<file path="config.mk">
export PLATFORM = ihp-sg13g2
export DESIGN_NAME = dma_csr_bank
export DESIGN_NICKNAME = d
export VERILOG_FILES = /design/src/rtl/dma_csr_bank.sv
export SDC_FILE = /design/constraint.sdc
export NUM_CORES = 1
export LEC_CHECK = 0
export ABC_AREA = 1
export BUFFER_PORTS_ARGS = -buffer_cell sg13g2_buf_2
export CAP_MARGIN = 25
export CELL_PAD_IN_SITES_DETAIL_PLACEMENT = 1
export CELL_PAD_IN_SITES_GLOBAL_PLACEMENT = 1
export CORE_MARGIN = 24
export CORE_UTILIZATION = 30
export DETAILED_ROUTE_END_ITERATION = 10
export GPL_TIMING_DRIVEN = 0
export PLACE_DENSITY_LB_ADDON = 0.08
export SYNTH_ARGS = -nofsm -noshare
export SYNTH_HDL_FRONTEND = slang
export SYNTH_SLANG_ARGS = --single-unit
</file>
<file path="constraint.sdc">
create_clock -name clk -period 1.4 [get_ports clk]
set_input_delay 0.28 -clock clk [delete_from_list [all_inputs] [get_ports clk]]
set_output_delay 0.28 -clock clk [all_outputs]
set_load 0.01 [all_outputs]
</file>
<file path="src/rtl/dma_csr_bank.sv">
// Per-channel CONTROL/STATUS/DESC_PTR register bank behind an Avalon-style CSR slave.
// Adds a self-clearing GO pulse, W1C engine event bits and an aggregated registered interrupt.
module dma_csr_bank #(
  parameter int unsigned NUM_CH   = 4,
  parameter logic [31:0] DESC_RST = 32'h0,
  localparam int unsigned CH_AW   = (NUM_CH > 1) ? $clog2(NUM_CH) : 1
) (
  input  logic                   clk,
  input  logic                   reset_n,
  input  logic                   csr_wr_i,
  input  logic                   csr_rd_i,
  input  logic [CH_AW+3:0]       csr_addr_i,
  input  logic [31:0]            csr_wr_data_i,
  input  logic [3:0]             csr_be_i,
  output logic                   csr_wait_rq_o,
  output logic [31:0]            csr_rd_data_o,
  output logic [NUM_CH-1:0]      ch_go_o,
  output logic [NUM_CH*32-1:0]   ch_desc_ptr_o,
  input  logic [NUM_CH-1:0]      ch_busy_i,
  input  logic [NUM_CH-1:0]      ch_done_i,
  input  logic [NUM_CH-1:0]      ch_err_i,
  output logic                   irq_o
);

  typedef enum logic [1:0] {StIdle, StWrAck, StRdWait, StRdAck} state_e;

  state_e             state_q;
  logic [CH_AW+1:0]   addr_q;
  logic [31:0]        wdata_q;
  logic [3:0]         be_q;
  logic [31:0]        rd_data_q;
  logic               wait_q;

  logic [31:0]        ctrl_q [NUM_CH];
  logic [31:0]        desc_q [NUM_CH];
  logic [NUM_CH-1:0]  done_q, err_q, go_q;
  logic               irq_q;

  logic [CH_AW-1:0]   ch_sel;
  logic [1:0]         reg_sel;
  logic [31:0]        be_mask;
  logic [31:0]        rd_mux;
  logic [NUM_CH-1:0]  wr_hit, clr_done, clr_err, irq_src;
  logic               unused_addr;

  // Word offset bits only; the byte lane within a word is not decoded.
  assign unused_addr = ^csr_addr_i[1:0];

  always_comb begin
    ch_sel  = addr_q[CH_AW+1:2];
    reg_sel = addr_q[1:0];
    be_mask = {{8{be_q[3]}}, {8{be_q[2]}}, {8{be_q[1]}}, {8{be_q[0]}}};
    rd_mux  = '0;
    for (int unsigned n = 0; n < NUM_CH; n++) begin
      wr_hit[n]   = (state_q == StWrAck) && (32'(ch_sel) == n);
      clr_done[n] = wr_hit[n] && (reg_sel == 2'd1) && be_q[0] && wdata_q[1];
      clr_err[n]  = wr_hit[n] && (reg_sel == 2'd1) && be_q[0] && wdata_q[2];
      irq_src[n]  = ctrl_q[n][1] & (done_q[n] | err_q[n]);
      if (32'(ch_sel) == n) begin
        case (reg_sel)
          2'd0:    rd_mux = ctrl_q[n];
          2'd1:    rd_mux = {29'd0, err_q[n], done_q[n], ch_busy_i[n]};
          2'd2:    rd_mux = desc_q[n];
          default: rd_mux = '0;
        endcase
      end
    end
  end

  always_ff @(posedge clk or negedge reset_n) begin
    if (!reset_n) begin
      state_q   <= StIdle;
      wait_q    <= 1'b1;
      rd_data_q <= '0;
      addr_q    <= '0;
      wdata_q   <= '0;
      be_q      <= '0;
    end else begin
      case (state_q)
        StIdle: begin
          // A simultaneous read is dropped; the host re-issues it.
          if (csr_wr_i) begin
            addr_q  <= csr_addr_i[CH_AW+3:2];
            wdata_q <= csr_wr_data_i;
            be_q    <= csr_be_i;
            wait_q  <= 1'b0;
            state_q <= StWrAck;
          end else if (csr_rd_i) begin
            addr_q  <= csr_addr_i[CH_AW+3:2];
            state_q <= StRdWait;
          end
        end
        StWrAck: begin
          wait_q  <= 1'b1;
          state_q <= StIdle;
        end
        StRdWait: begin
          rd_data_q <= rd_mux;
          wait_q    <= 1'b0;
          state_q   <= StRdAck;
        end
        default: begin
          wait_q  <= 1'b1;
          state_q <= StIdle;
        end
      endcase
    end
  end

  always_ff @(posedge clk or negedge reset_n) begin
    if (!reset_n) begin
      for (int unsigned n = 0; n < NUM_CH; n++) begin
        ctrl_q[n] <= '0;
        desc_q[n] <= DESC_RST;
      end
      done_q <= '0;
      err_q  <= '0;
      go_q   <= '0;
      irq_q  <= 1'b0;
    end else begin
      go_q  <= '0;
      irq_q <= |irq_src;
      for (int unsigned n = 0; n < NUM_CH; n++) begin
        if (wr_hit[n] && reg_sel == 2'd0) begin
          // GO is not stored; it only launches a pulse when the engine is idle.
          ctrl_q[n] <= ((ctrl_q[n] & ~be_mask) | (wdata_q & be_mask)) & 32'hFFFF_FFFE;
          go_q[n]   <= be_q[0] & wdata_q[0] & ~ch_busy_i[n];
        end
        if (wr_hit[n] && reg_sel == 2'd2) begin
          desc_q[n] <= (desc_q[n] & ~be_mask) | (wdata_q & be_mask);
        end
        // Engine set pulse overrides a coincident clear.
        done_q[n] <= ch_done_i[n] | (done_q[n] & ~clr_done[n]);
        err_q[n]  <= ch_err_i[n] | (err_q[n] & ~clr_err[n]);
      end
    end
  end

  always_comb begin
    for (int unsigned n = 0; n < NUM_CH; n++) begin
      ch_desc_ptr_o[32*n +: 32] = desc_q[n];
    end
  end

  assign csr_wait_rq_o = wait_q;
  assign csr_rd_data_o = rd_data_q;
  assign ch_go_o       = go_q;
  assign irq_o         = irq_q;

endmodule

</file>
Yosys cells after proc, flatten, opt, wreduce, memory -nomap -nowiden
Index checks and enable logic that the tools add are counted.
- flip-flop bits (word level): 340
- input bits: 58
- output and inout bits: 166
- equality and inequality tests: 9
- muxes and demuxes: 19
- bitwise operators: 59
- reduce and logical (&&, ||, !) cells: 35
- operator list (kind ; count):
    $pmux 32 s3 ; 4
    $and 32x32->32 ; 9
    $or 32x32->32 ; 8
    $mux 32 ; 4
    $not 32->32 ; 1
    $logic_and 1x1->1 ; 28
    $and 1x1->1 ; 17
    $not 1->1 ; 12
    $or 1x1->1 ; 12
    $eq 2x2->1 const B ; 4
    $mux 4 ; 2
    $eq 2x1->1 const B ; 3
    $logic_not 2->1 ; 3
    $mux 1 ; 5
    $mux 2 ; 2
    $pmux 2 s2 ; 1
    $reduce_and 2->1 ; 2
    $reduce_or 4->1 ; 1
    $ne 3x3->1 const B ; 1
    $ne 2x2->1 const B ; 1
    $pmux 1 s2 ; 1
    $reduce_bool 2->1 ; 1

Logic depth before layout (Yosys ltp)
Gate-level depths: netlist of run 1.
- word-level depth: 8
- depth in mapped cells: 11
- mapped depth without buffers: 8

Worst setup path after synthesis of run 1
Ideal clock, no wire load.
- path kind: register to register
- start: register addr_q[2]
- end: register desc_q, in the netlist ch_desc_ptr_o[38]
- arrival time: 0.906 ns
- required time: 1.274 ns
- setup slack: 0.368 ns
- stages on the path, launching flop included: 12
- clock period less this slack: 1.032 ns
- cell sequence: dfrbpq_1 inv_1 nor2_2 buf_8 inv_4 nor2_2 buf_8 nand3_1 buf_4 buf_8 nand2_1 o21ai_1
- word-level cells in the longest chain between the ends: 3
- RTL lines (element ; RTL line ; text):
    from (decl) ; 28 ; logic [CH_AW+1:0] addr_q;
    from (signal assigned) ; 83 ; addr_q <= csr_addr_i[CH_AW+3:2];
    from (signal assigned) ; 89 ; addr_q <= csr_addr_i[CH_AW+3:2];
    $eq 2x1->1 ; 55 ; wr_hit[n] = (state_q == StWrAck) && (32'(ch_sel) == n);
    $logic_and 1x1->1 ; 55 ;
    $logic_and 1x1->1 ; 129 ; if (wr_hit[n] && reg_sel == 2'd2) begin
    to (signal, indexed assignment) ; 130 ; desc_q[n] <= (desc_q[n] & ~be_mask) | (wdata_q & be_mask);
    to (decl) ; 35 ; logic [31:0] desc_q [NUM_CH];
Every way passes these cells.
A chain may end at the register's enable or synchronous reset.

Final worst setup path of run 1
- start: register addr_q[3]
- end: register rd_data_q[3], in the netlist csr_rd_data_o[3]
- word-level cells in the longest chain between the ends: 5
- RTL lines (element ; RTL line ; text):
    $logic_not 2->1 ; 59 ; if (32'(ch_sel) == n) begin
    $mux 32 (3 in a row) ; 59 ;
    $mux 32 (*) ; 59 ;
    to (signal assigned) ; 98 ; rd_data_q <= rd_mux;
    to (decl) ; 31 ; logic [31:0] rd_data_q;
Mark *: on every way between the ends. The rest lies on a longest branch, timed or not.

==> results.json, run 1 <==
{
  "ir_drop_uv": 46200,
  "placedCellCount": 2149,
  "worst_setup_path_category": "register to register",
  "finalHoldViolCount": 0,
  "postSynthRegisterBits": 340,
  "core.rowCount": 81,
  "place.detailed.hpwl_mm": 82.6,
  "area_delta_synth_final_pct": 30.3,
  "drv.max_cap_violation_count": 0,
  "average_footprint_of_a_synthesized_cell_um2": 16.5,
  "crit_path_from": "addr_q[3]",
  "postCtsHoldBufs": 0,
  "fin_ws_ns": 0.0118,
  "n_antenna_cell": 0,
  "layout.cells.most_common": "nand2_1",
  "timing.critical_path.fanout_max": 4,
  "synth_top_cell_area_share_pct": 57.9,
  "grt_remaining_overflow": 0,
  "switching_power_uw": 13100,
  "cell_internal_pwr_uw": 30000,
  "power-per-cell-area_nw_per_um2": 1150,
  "boundaryPins": 224,
  "finalSetupViolations": 0,
  "global_route_wire_length_before_repair_mm": 143,
  "detail-route-antenna-nets": 0,
  "clock_sink_count": 340,
  "starting_density_of_the_core_pct": 30.3,
  "cpMostUsedCell": "buf_1",
  "die-area_um2": 128000,
  "count_of_placed_standard_cells_in_the_final_layout_fillers_left_out": 2293,
  "fp.coreArea_um2": 94800,
  "max-clock-path-buffers": 3,
  "crit_path_cell_trace": "nor2_2 > inv_4 > buf_1 > buf_1 > buf_1 > buf_1 > buf_1 > buf_1 > nor2b_1 > o21ai_1 > nand3_1 > nor2_2 > nor2_1",
  "grtUsageTotal_pct": 10.6,
  "well_tap_cell_count": 0,
  "synth_cell_types": 24,
  "worst_r2r_endpoint": "csr_rd_data_o[3]",
  "p_total_uw": 43000,
  "grt_start_max_net_pins": 9,
  "yosys.area.top_type": "dfrbpq_1",
  "cts-buffers-inserted": 52,
  "die_h_um": 358,
  "post_synth_inst_count": 1741,
  "crit-reg2reg-launch": "addr_q[3]",
  "cp.required_ns": 1.57,
  "post-route-period-util_pct": 99.2,
  "finClkSkew_ns": 0.00778,
  "gp_congestion": 0.533,
  "rsz0062_at_grt": "true",
  "hold_depth": 2,
  "power.share.combinational_pct": 31.4,
  "seq_power_share_pct": 47.3,
  "fillers": 6515,
  "cts_max_level": 3,
  "drc": 0,
  "seq_total_area_yosys_pct": 57.9,
  "run_status": "complete, no violations",
  "drt_first_iter_violations": 811,
  "final_core_util_pct": 39.5,
  "worst_ep_arrival_time_ns": 1.56,
  "drive_gt1_share_pct": 24.2,
  "detail_route.wl_per_cell_um": 46.1,
  "preCtsSetupSlack_ns": -0.987,
  "synth.net_count": 1799,
  "crit_end": "csr_rd_data_o[3]",
  "p_leak_uw": 3.67,
  "cts.clk_slew.worst_paths_ns": 0.03,
  "synth_warnings": 1,
  "worst_hold_margin_ns": 0.133,
  "timing.fmax_ghz": 0.720,
  "part_of_the_power_in_the_clock_network_pct": 21.3,
  "antenna_found_initial": 1,
  "hold_class": "input port to register",
  "ff2ff_setup_slack_ns": 0.01,
  "clkLatencyLatePin_ns": 0.29,
  "placement.io_buffers": 221,
  "synth.top_cells.by_area": "dfrbpq_1 58%, o21ai_1 11%, nand2_1 10%, buf_4 3.3%, nor2_1 3.1%",
  "final_nets": 2347,
  "reg2regPathDepth": 13,
  "most_frequent_cells_in_the_layout": "407 x nand2_1, 363 x o21ai_1, 336 x dfrbpq_1",
  "switching_share_pct": 30.3,
  "detail_route.vias_per_cell": 6.26,
  "finalWirelength_mm": 106,
  "first_global_vias": 15000,
  "cts_tree": "done",
  "route.vias.total": 14300,
  "worstMarginPinSlew_ns": 0.431,
  "crit_slowest_cell": "dfrbpq_2",
  "timing.critical_path.from_type": "register",
  "clock_tree_root_buffer_cell": "buf_16",
  "number_of_max_fanout_violations_in_the_final_report": 0,
  "mapped_cell_area_um2": 28800,
  "chip_width_um": 358,
  "cpPeakStageDelay_ns": 0.21,
  "finalWorstPathRequiredPeriod_ns": 1.39,
  "critical_path.endpoint_type": "register",
  "drt_pass1_iterations": 4,
  "synth_flop_cell": "dfrbpq_1",
  "drv_slew": 0,
  "slew_headroom_pct": 82.8
}
[what timing repair did]
| action | in CTS | in global routing |
|---|---|---|
| endpoints found under the setup margin | 308 | 258 |
| setup buffers | 40 | 52 |
| resized for setup | 232 | 115 |
| pin swaps | 24 | 36 |
[per-layer routing]
| metal | global-route usage [%] | routed length, um |
|---|---|---|
| Metal2 | 23.2 | 50400 |
| Metal4 | 0.0926 | 1590 |
| Metal3 | 19.4 | 53600 |
| Metal5 | 0 | 71 |
[power by group through the flow]
| stage | registers, uW | logic (uW) | clock network [uW] |
|---|---|---|---|
| after detailed placement | 20400 | 11600 | 0 |
| after global routing | 20700 | 14800 | 9530 |
| final | 20400 | 13500 | 9160 |
| after global placement | 20600 | 10400 | 0 |
| after CTS | 20400 | 13000 | 9150 |
| after floorplan | 20200 | 5010 | 0 |
[cells in the mapped netlist, types with 16 or more instances]
library cell / instances
dfrbpq_1: 340
nand2b_1: 16
inv_1: 87
buf_8: 17
a22oi_1: 22
nor2_1: 124
buf_2: 33
buf_4: 65
nand3_1: 62
nor2b_1: 68
nand2_1: 415
o21ai_1: 363
a21oi_1: 78
buf_1: 18
[per-stage QoR]
stage / TNS, ns / area [um2]
after floorplan: 0 / 28800
after global placement: -1197.84 / 30800
after detailed placement: -180.23 / 32100
after CTS: -0.329 / 36300
after global routing: -1.20 / 37500
final: 0 / 37500
[critical path: cells and delay by family (launching register included)]
kind                   cells  cell delay [ns]
AND/OR/NAND/NOR            5             0.39
flip-flops                 1             0.21
buffers and inverters      7             0.56
AO/OA/AOI/OAI              1             0.10
[kinds of logic after synthesis]
group                  synth area share (%)
AOI/OAI and AO/OA                      14.8
buffers and inverters                  8.04
DFF                                    57.9
muxes                                 0.252
and+or+nand+nor                        19.0
[state kept, by name (all words and copies together), names as in the netlist, 4 cells and up]
name	flops
addr_q	4
be_q	4
ch_desc_ptr_o	128
ch_go_o	4
csr_rd_data_o	32
ctrl_q	124
done_q	4
err_q	4
wdata_q	32
[worst min path at each step]
stage | startpoint | end | slack [ns]
2_1_floorplan | ctrl_q[69] | ctrl_q[69] | 0.26
3_3_place_gp | ctrl_q[74] | ctrl_q[74] | 0.28
3_5_place_dp | ctrl_q[69] | ctrl_q[69] | 0.28
4_1_cts | ch_busy_i[0] | ch_go_o[0] | 0.07
5_1_grt | ch_busy_i[0] | ch_go_o[0] | 0.06
6_report | ch_busy_i[0] | ch_go_o[0] | 0.13
[cell type report]
class	instances	area, um2	share of cell area, %
flip-flops and latches	340	16700	44.4
multi-input cells	1174	9910	26.4
repair buffers	498	5620	15.0
clock buffers	57	2590	6.90
plain buffers	129	2140	5.70
inverters	94	564	1.51
clock inverters	1	10.9	0.0290
No activity file was read; power rests on OpenSTA's default activity.
==> run 2, diff against run 1 <==
ABC_AREA = not set   (was 1)
clock period = 1.7 ns   (was 1.4 ns; I/O delays follow)
==> run 2 against run 1 <==
  * Utilization is 2.6 points lower
  * Total power shrank 18%
  * Sequential power is 17% lower
  * Combinational power decreased by 20%
  * Largest power group unchanged
  * Worst hold slack gained 0.058 ns
  * Final area decreased by 8.3%
  * Clock skew grew 0.00072 ns
==> results.json, run 2 <==
{
  "ir_drop_uv": 11800,
  "synth_cell_types": 32,
  "grtUsagemetal4_pct": 0.0798,
  "first_global_vias": 12400,
  "starting_density_of_the_core_pct": 30.5,
  "finalWorstPathRequiredPeriod_ns": 1.61,
  "fillers": 6062,
  "global_route_wire_length_before_repair_mm": 123,
  "mapped_cell_area_um2": 28400,
  "boundaryPins": 224,
  "drv.max_cap_violation_count": 0,
  "cts_max_level": 3,
  "routed-wl-metal3_mm": 48.2,
  "reg2regPathDepth": 9,
  "chip_width_um": 356,
  "area_delta_synth_final_pct": 21.0,
  "synth_top_cell_area_share_pct": 58.6,
  "critical_path.endpoint_type": "register",
  "drv_slew": 0,
  "grt_start_max_net_pins": 9,
  "route.layer.metal2.wl_mm": 41.2,
  "gp_congestion": 0.527,
  "yosys-top-cells-count": "340 x dfrbpq_1, 339 x mux2_1, 75 x a22oi_1, 58 x nor2_1, 53 x buf_1",
  "detail_route.vias_per_cell": 6.62,
  "metal3_usage_pct": 17.7,
  "slew_headroom_pct": 81.6,
  "postSynthRegisterBits": 340,
  "finalWirelength_mm": 90.6,
  "metal2_layer_usage_reported_by_global_route_pct": 19.2,
  "final_core_util_pct": 37.0,
  "seq_total_area_yosys_pct": 58.6,
  "cp.required_ns": 1.88,
  "cts_tree": "done",
  "cts-buffers-inserted": 52,
  "finClkSkew_ns": 0.00850,
  "cts.clk_slew.worst_paths_ns": 0.03,
  "detail-route-antenna-nets": 0,
  "most_frequent_cells_in_the_layout": "340 x dfrbpq_1, 339 x mux2_1, 253 x buf_2",
  "power-per-cell-area_nw_per_um2": 1030,
  "synth.net_count": 1279,
  "totalNegativeSetupSlack_ns": 0,
  "final_nets": 1700,
  "global_route.peak_usage_layer": "Metal2",
  "worst_setup_path_category": "register to register",
  "drc": 0,
  "wl_metal4_mm": 1.20,
  "timing.critical_path.fanout_max": 8,
  "synth.most_common_cell": "dfrbpq_1",
  "place.detailed.hpwl_mm": 68.7,
  "max-clock-path-buffers": 3,
  "number_of_max_fanout_violations_in_the_final_report": 0,
  "worstMarginPinSlew_ns": 0.461,
  "core.rowCount": 80,
  "post_synth_inst_count": 1221,
  "drive_gt1_share_pct": 25.0,
  "finalHoldViolCount": 0,
  "fp.coreArea_um2": 93000,
  "p_leak_uw": 3.81,
  "clock_sink_count": 340,
  "synth.top_cells.by_area": "dfrbpq_1 59%, mux2_1 22%, a22oi_1 2.9%, buf_8 2.2%, a21oi_1 1.6%",
  "detail_route.wl_per_cell_um": 55.1,
  "average_footprint_of_a_synthesized_cell_um2": 23.3,
  "postCtsHoldBufs": 0,
  "timing.critical_path.from_type": "register",
  "die_h_um": 356,
  "antenna_found_initial": 0,
  "run_status": "complete, no violations",
  "well_tap_cell_count": 0,
  "timing.fmax_ghz": 0.621,
  "clock_tree_root_buffer_cell": "buf_16",
  "ff2ff_setup_slack_ns": 0.09,
  "crit_path_from": "addr_q[0]",
  "layout.cells.most_common": "dfrbpq_1",
  "rsz0062_at_grt": "false",
  "hold_path_startpoint": "ch_busy_i[0]",
  "post-route-period-util_pct": 94.8,
  "synth_flop_cell": "dfrbpq_1",
  "route.vias.total": 10900,
  "crit_end": "err_q[0]",
  "placement.io_buffers": 221,
  "drt_pass1_iterations": 4,
  "clkLatencyLatePin_ns": 0.29,
  "drt_first_iter_violations": 465,
  "crit-reg2reg-launch": "addr_q[0]",
  "grt_remaining_overflow": 0,
  "worst_r2r_endpoint": "err_q[0]",
  "worst_ep_arrival_time_ns": 1.79,
  "largest_register_ffs": 128,
  "grtUsageTotal_pct": 9.24,
  "synth_warnings": 1,
  "hold_class": "input port to register",
  "die-area_um2": 127000,
  "yosys.area.top_type": "dfrbpq_1",
  "n_antenna_cell": 0,
  "finalSetupViolations": 0
}
==> run 2: cell count changes in the layout (fill, tap and decap cells not counted), sizes merged, moves of 8 or more <==
cell	delta
nand2	-376
mux2	+335
o21ai	-326
buf	-135
nor2	-67
inv	-57
nand3	-57
a22oi	+53
nor2b	-51
a21oi	-29
and2	+25
nor4	+23
nor3	+9
mux4	+8
==> run 2: cell type report <==
| class | count | area, um2 | area share, % |
|---|---|---|---|
| Sequential cell | 340 | 16700 | 48.4 |
| Multi-Input combinational cell | 719 | 10000 | 29.1 |
| Timing Repair Buffer | 367 | 3280 | 9.55 |
| Clock buffer | 57 | 2590 | 7.52 |
| Buffer | 125 | 1630 | 4.73 |
| Inverter | 37 | 220 | 0.639 |
| Clock inverter | 1 | 10.9 | 0.0317 |
==> run 2: kinds of logic (layout without fill, tap and decap cells) <==
group | after synthesis | after routing | share of synthesized area (%)
AOI/OAI and AO/OA | 165 | 165 | 5.80
buffers and inverters | 162 | 587 | 6.38
DFF | 340 | 340 | 58.6
muxes | 347 | 347 | 22.7
and+or+nand+nor | 207 | 207 | 6.45
==> run 2: report_power, final <==
group	internal, uW	switching [uW]	total (uW)
Sequential	15600	1380	17000
Combinational	4940	5890	10800
Clock	4880	2580	7470
Total	25400	9850	35300
==> run 2: worst min path at each step <==
stage	endpoint	slack, ns	depth (start not counted)
2_1_floorplan	csr_rd_data_o[1]	0.29	2
3_3_place_gp	csr_rd_data_o[15]	0.27	2
3_5_place_dp	csr_rd_data_o[15]	0.28	2
4_1_cts	ch_go_o[0]	0.14	2
5_1_grt	ch_go_o[1]	0.14	2
6_report	ch_go_o[0]	0.19	2
==> run 2: through the flow <==
step                instances  setup WS [ns]  hold WS [ns]  total power (uW)  cell area, um2
floorplan                1221          0.599         0.287             22400           28400
global placement         1442          -3.42         0.273             27200           30400
detailed placement       1584         -0.943         0.281             27800           31400
CTS                      1646        0.00350         0.137             35500           34300
global route             1646        0.00972         0.137             37000           34400
finish                   1646         0.0890         0.190             35300           34400
==> run 2: metal layers <==
| layer | vias to the layer above | share of wire [%] |
|---|---|---|
| Metal3 | 81 | 53 |
| Metal1 | 5442 | - |
| Metal4 | 0 | 1.3 |
| Metal2 | 5374 | 46 |
| Metal5 | - | 0 |
==> run 2: critical path, cell delays in order, from the launching register on <==
cell	delay (ns)
dfrbpq_1	0.19
buf_8	0.09
buf_8	0.07
buf_4	0.13
buf_2	0.12
buf_1	0.33
nand4_1	0.19
buf_4	0.13
or3_1	0.13
a21o_1	0.11
==> run 2: what timing repair did <==
item,4_1_cts,5_1_grt
endpoints found under the setup margin,97,53
pin swaps,3,1
gates resized for setup,53,16
setup buffers,4,0
==> run 3, diff against run 2 <==
HOLD_SLACK_MARGIN = 0.08   (was not set)
MAX_ROUTING_LAYER = Metal4   (was not set)
TNS_END_PERCENT = 30   (was not set)
==> run 3 against run 2 <==
  * Routed wire length increased by 0.15%
  * Largest cell class unchanged
  * Critical path type unchanged
  * Critical path depth up 1
  * Via count rose by 0.28%
  * Clock-buffer cell count did not move
  * Register-to-register slack is essentially flat
  * Clock power hardly changed
  * Die area is the same
  * Setup slack gained 0.012 ns
  * Flip-flop and latch count is the same
  * Cell count is the same
==> results.json, run 3 (synthesis gave the netlist of run 2 again) <==
{
  "run_status": "complete, no violations",
  "p_total_uw": 35300,
  "finalWirelength_mm": 90.8,
  "worst-path-buf-inv": 5,
  "detail_route.vias_per_cell": 6.64,
  "route.vias.total": 10900,
  "timing.fmax_ghz": 0.625,
  "drc": 0,
  "reg2regPathDepth": 10,
  "power-per-cell-area_nw_per_um2": 1030,
  "clock_sink_count": 340,
  "largest_register_ffs": 128,
  "gp_congestion": 0.655,
  "detail_route.wl_per_cell_um": 55.1,
  "area_delta_synth_final_pct": 21.1,
  "most_frequent_cells_in_the_layout": "340 x dfrbpq_1, 339 x mux2_1, 254 x buf_2",
  "die-area_um2": 127000,
  "postCtsHoldBufs": 0,
  "post-route-period-util_pct": 94.1,
  "boundaryPins": 224,
  "core.rowCount": 80,
  "clock_tree_root_buffer_cell": "buf_16",
  "worst_setup_path_category": "register to register",
  "cts_max_level": 3,
  "clkLatencyLatePin_ns": 0.29,
  "grtUsageTotal_pct": 12.8,
  "cp.required_ns": 1.86,
  "drt_first_iter_violations": 426,
  "cts.clk_slew.worst_paths_ns": 0.03,
  "timing.critical_path.fanout_max": 8,
  "global_route_wire_length_before_repair_mm": 123,
  "chip_width_um": 356,
  "hold_depth": 2,
  "crit_slowest_cell": "buf_2",
  "count_of_placed_standard_cells_in_the_final_layout_fillers_left_out": 1646,
  "cts-buffers-inserted": 52,
  "cpMostUsedCell": "buf_2",
  "cts_tree": "done",
  "placedCellCount": 1584,
  "first_global_vias": 12500,
  "worst_hold_margin_ns": 0.189,
  "finalHoldViolCount": 0,
  "drv.max_cap_violation_count": 0,
  "drv_slew": 0,
  "placement.io_buffers": 221,
  "crit_family": "buffers and inverters",
  "crit_path_cell_trace": "buf_8 > buf_8 > buf_2 > buf_2 > buf_2 > mux2_1 > nand2_1 > o21ai_1 > nor4_2 > a21oi_1",
  "critical_path_cell_count": 10,
  "drt_pass1_iterations": 4,
  "number_of_max_fanout_violations_in_the_final_report": 0,
  "finalWorstPathRequiredPeriod_ns": 1.60,
  "die_h_um": 356,
  "final_core_util_pct": 37.0,
  "timing.critical_path.from_type": "register",
  "critical_path.endpoint_type": "register",
  "antenna_found_initial": 0,
  "ir_drop_uv": 11600,
  "rsz0062_at_grt": "false",
  "p_leak_uw": 3.81,
  "worst_ep_arrival_time_ns": 1.76,
  "place.detailed.hpwl_mm": 68.7,
  "final_nets": 1700,
  "totalNegativeSetupSlack_ns": 0,
  "starting_density_of_the_core_pct": 30.5,
  "fp.coreArea_um2": 93000,
  "layout.cells.most_common": "dfrbpq_1",
  "grt_start_max_net_pins": 9,
  "drive_gt1_share_pct": 25.0,
  "well_tap_cell_count": 0,
  "detail-route-antenna-nets": 0,
  "finClkSkew_ns": 0.0118,
  "hold_class": "input port to register",
  "finalSetupViolations": 0,
  "grt_remaining_overflow": 0,
  "n_antenna_cell": 0,
  "slew_headroom_pct": 81.8,
  "cpPeakStageDelay_ns": 0.25,
  "max-clock-path-buffers": 3,
  "worstMarginPinSlew_ns": 0.455
}
-- run 3: changes by cell type in the layout (fill, tap and decap cells not counted) --
cell   delta
buf_2     +1
buf_4     -2
buf_8     +1
-- run 3: repair_timing --
action,CTS,global route
pin swaps,3,2
setup buffers,4,0
resized for setup,53,16
endpoints found under the setup margin,97,61
gates cloned,0,0
-- run 3: cell type report --
| type | count | area [um2] |
|---|---|---|
| multi-input combinational | 719 | 10000 |
| timing repair buffer | 367 | 3290 |
| buffer | 125 | 1630 |
| clock buffer | 57 | 2590 |
| sequential | 340 | 16700 |
| clock inverter | 1 | 10.9 |
| fill | 6062 | 58700 |
| inverter | 37 | 220 |
-- run 3: path summary, 6_finish.rpt --
kind                                    from                 to  slack, ns
min in group asynchronous            reset_n         ctrl_q[44]       0.70
max in group asynchronous            reset_n          ctrl_q[7]       0.27
setup / recovery                   addr_q[3]  csr_rd_data_o[13]       0.10
hold reg to reg            csr_rd_data_o[15]  csr_rd_data_o[15]       0.29
hold / removal                  ch_busy_i[0]         ch_go_o[0]       0.19
setup reg to reg                   addr_q[3]  csr_rd_data_o[13]       0.10
-- run 3: layer usage --
| metal | up-vias | global-route usage, % | routed length [um] |
|---|---|---|---|
| Metal1 | 5444 | - | - |
| Metal2 | 5384 | 19.2 | 41200 |
| Metal4 | 0 | 0.0199 | 1160 |
| Metal3 | 100 | 17.7 | 48300 |
| Metal5 | - | - | 0 |
-- run 3: through the flow --
stage,worst slack (ns),cell area [um2]
after floorplan,0.599,28400
after global placement,-3.42,30400
after detailed placement,-0.943,31400
after CTS,0.00350,34300
after global routing,0.000686,34400
final,0.101,34400
-- run 3: worst register-to-register path: stages (launching register included) --
cell and delay (ns):
dfrbpq_1 0.19, buf_8 0.08, buf_8 0.07, buf_2 0.12
buf_2 0.17, buf_2 0.25, mux2_1 0.21, nand2_1 0.04
o21ai_1 0.06, nor4_2 0.20, a21oi_1 0.06
-- run 3: where the power goes --
group	total, uW	internal, uW	switching, uW
Combinational	10800	4950	5870
Clock	7480	4880	2600
Sequential	17000	15600	1380
Total	35300	25400	9850
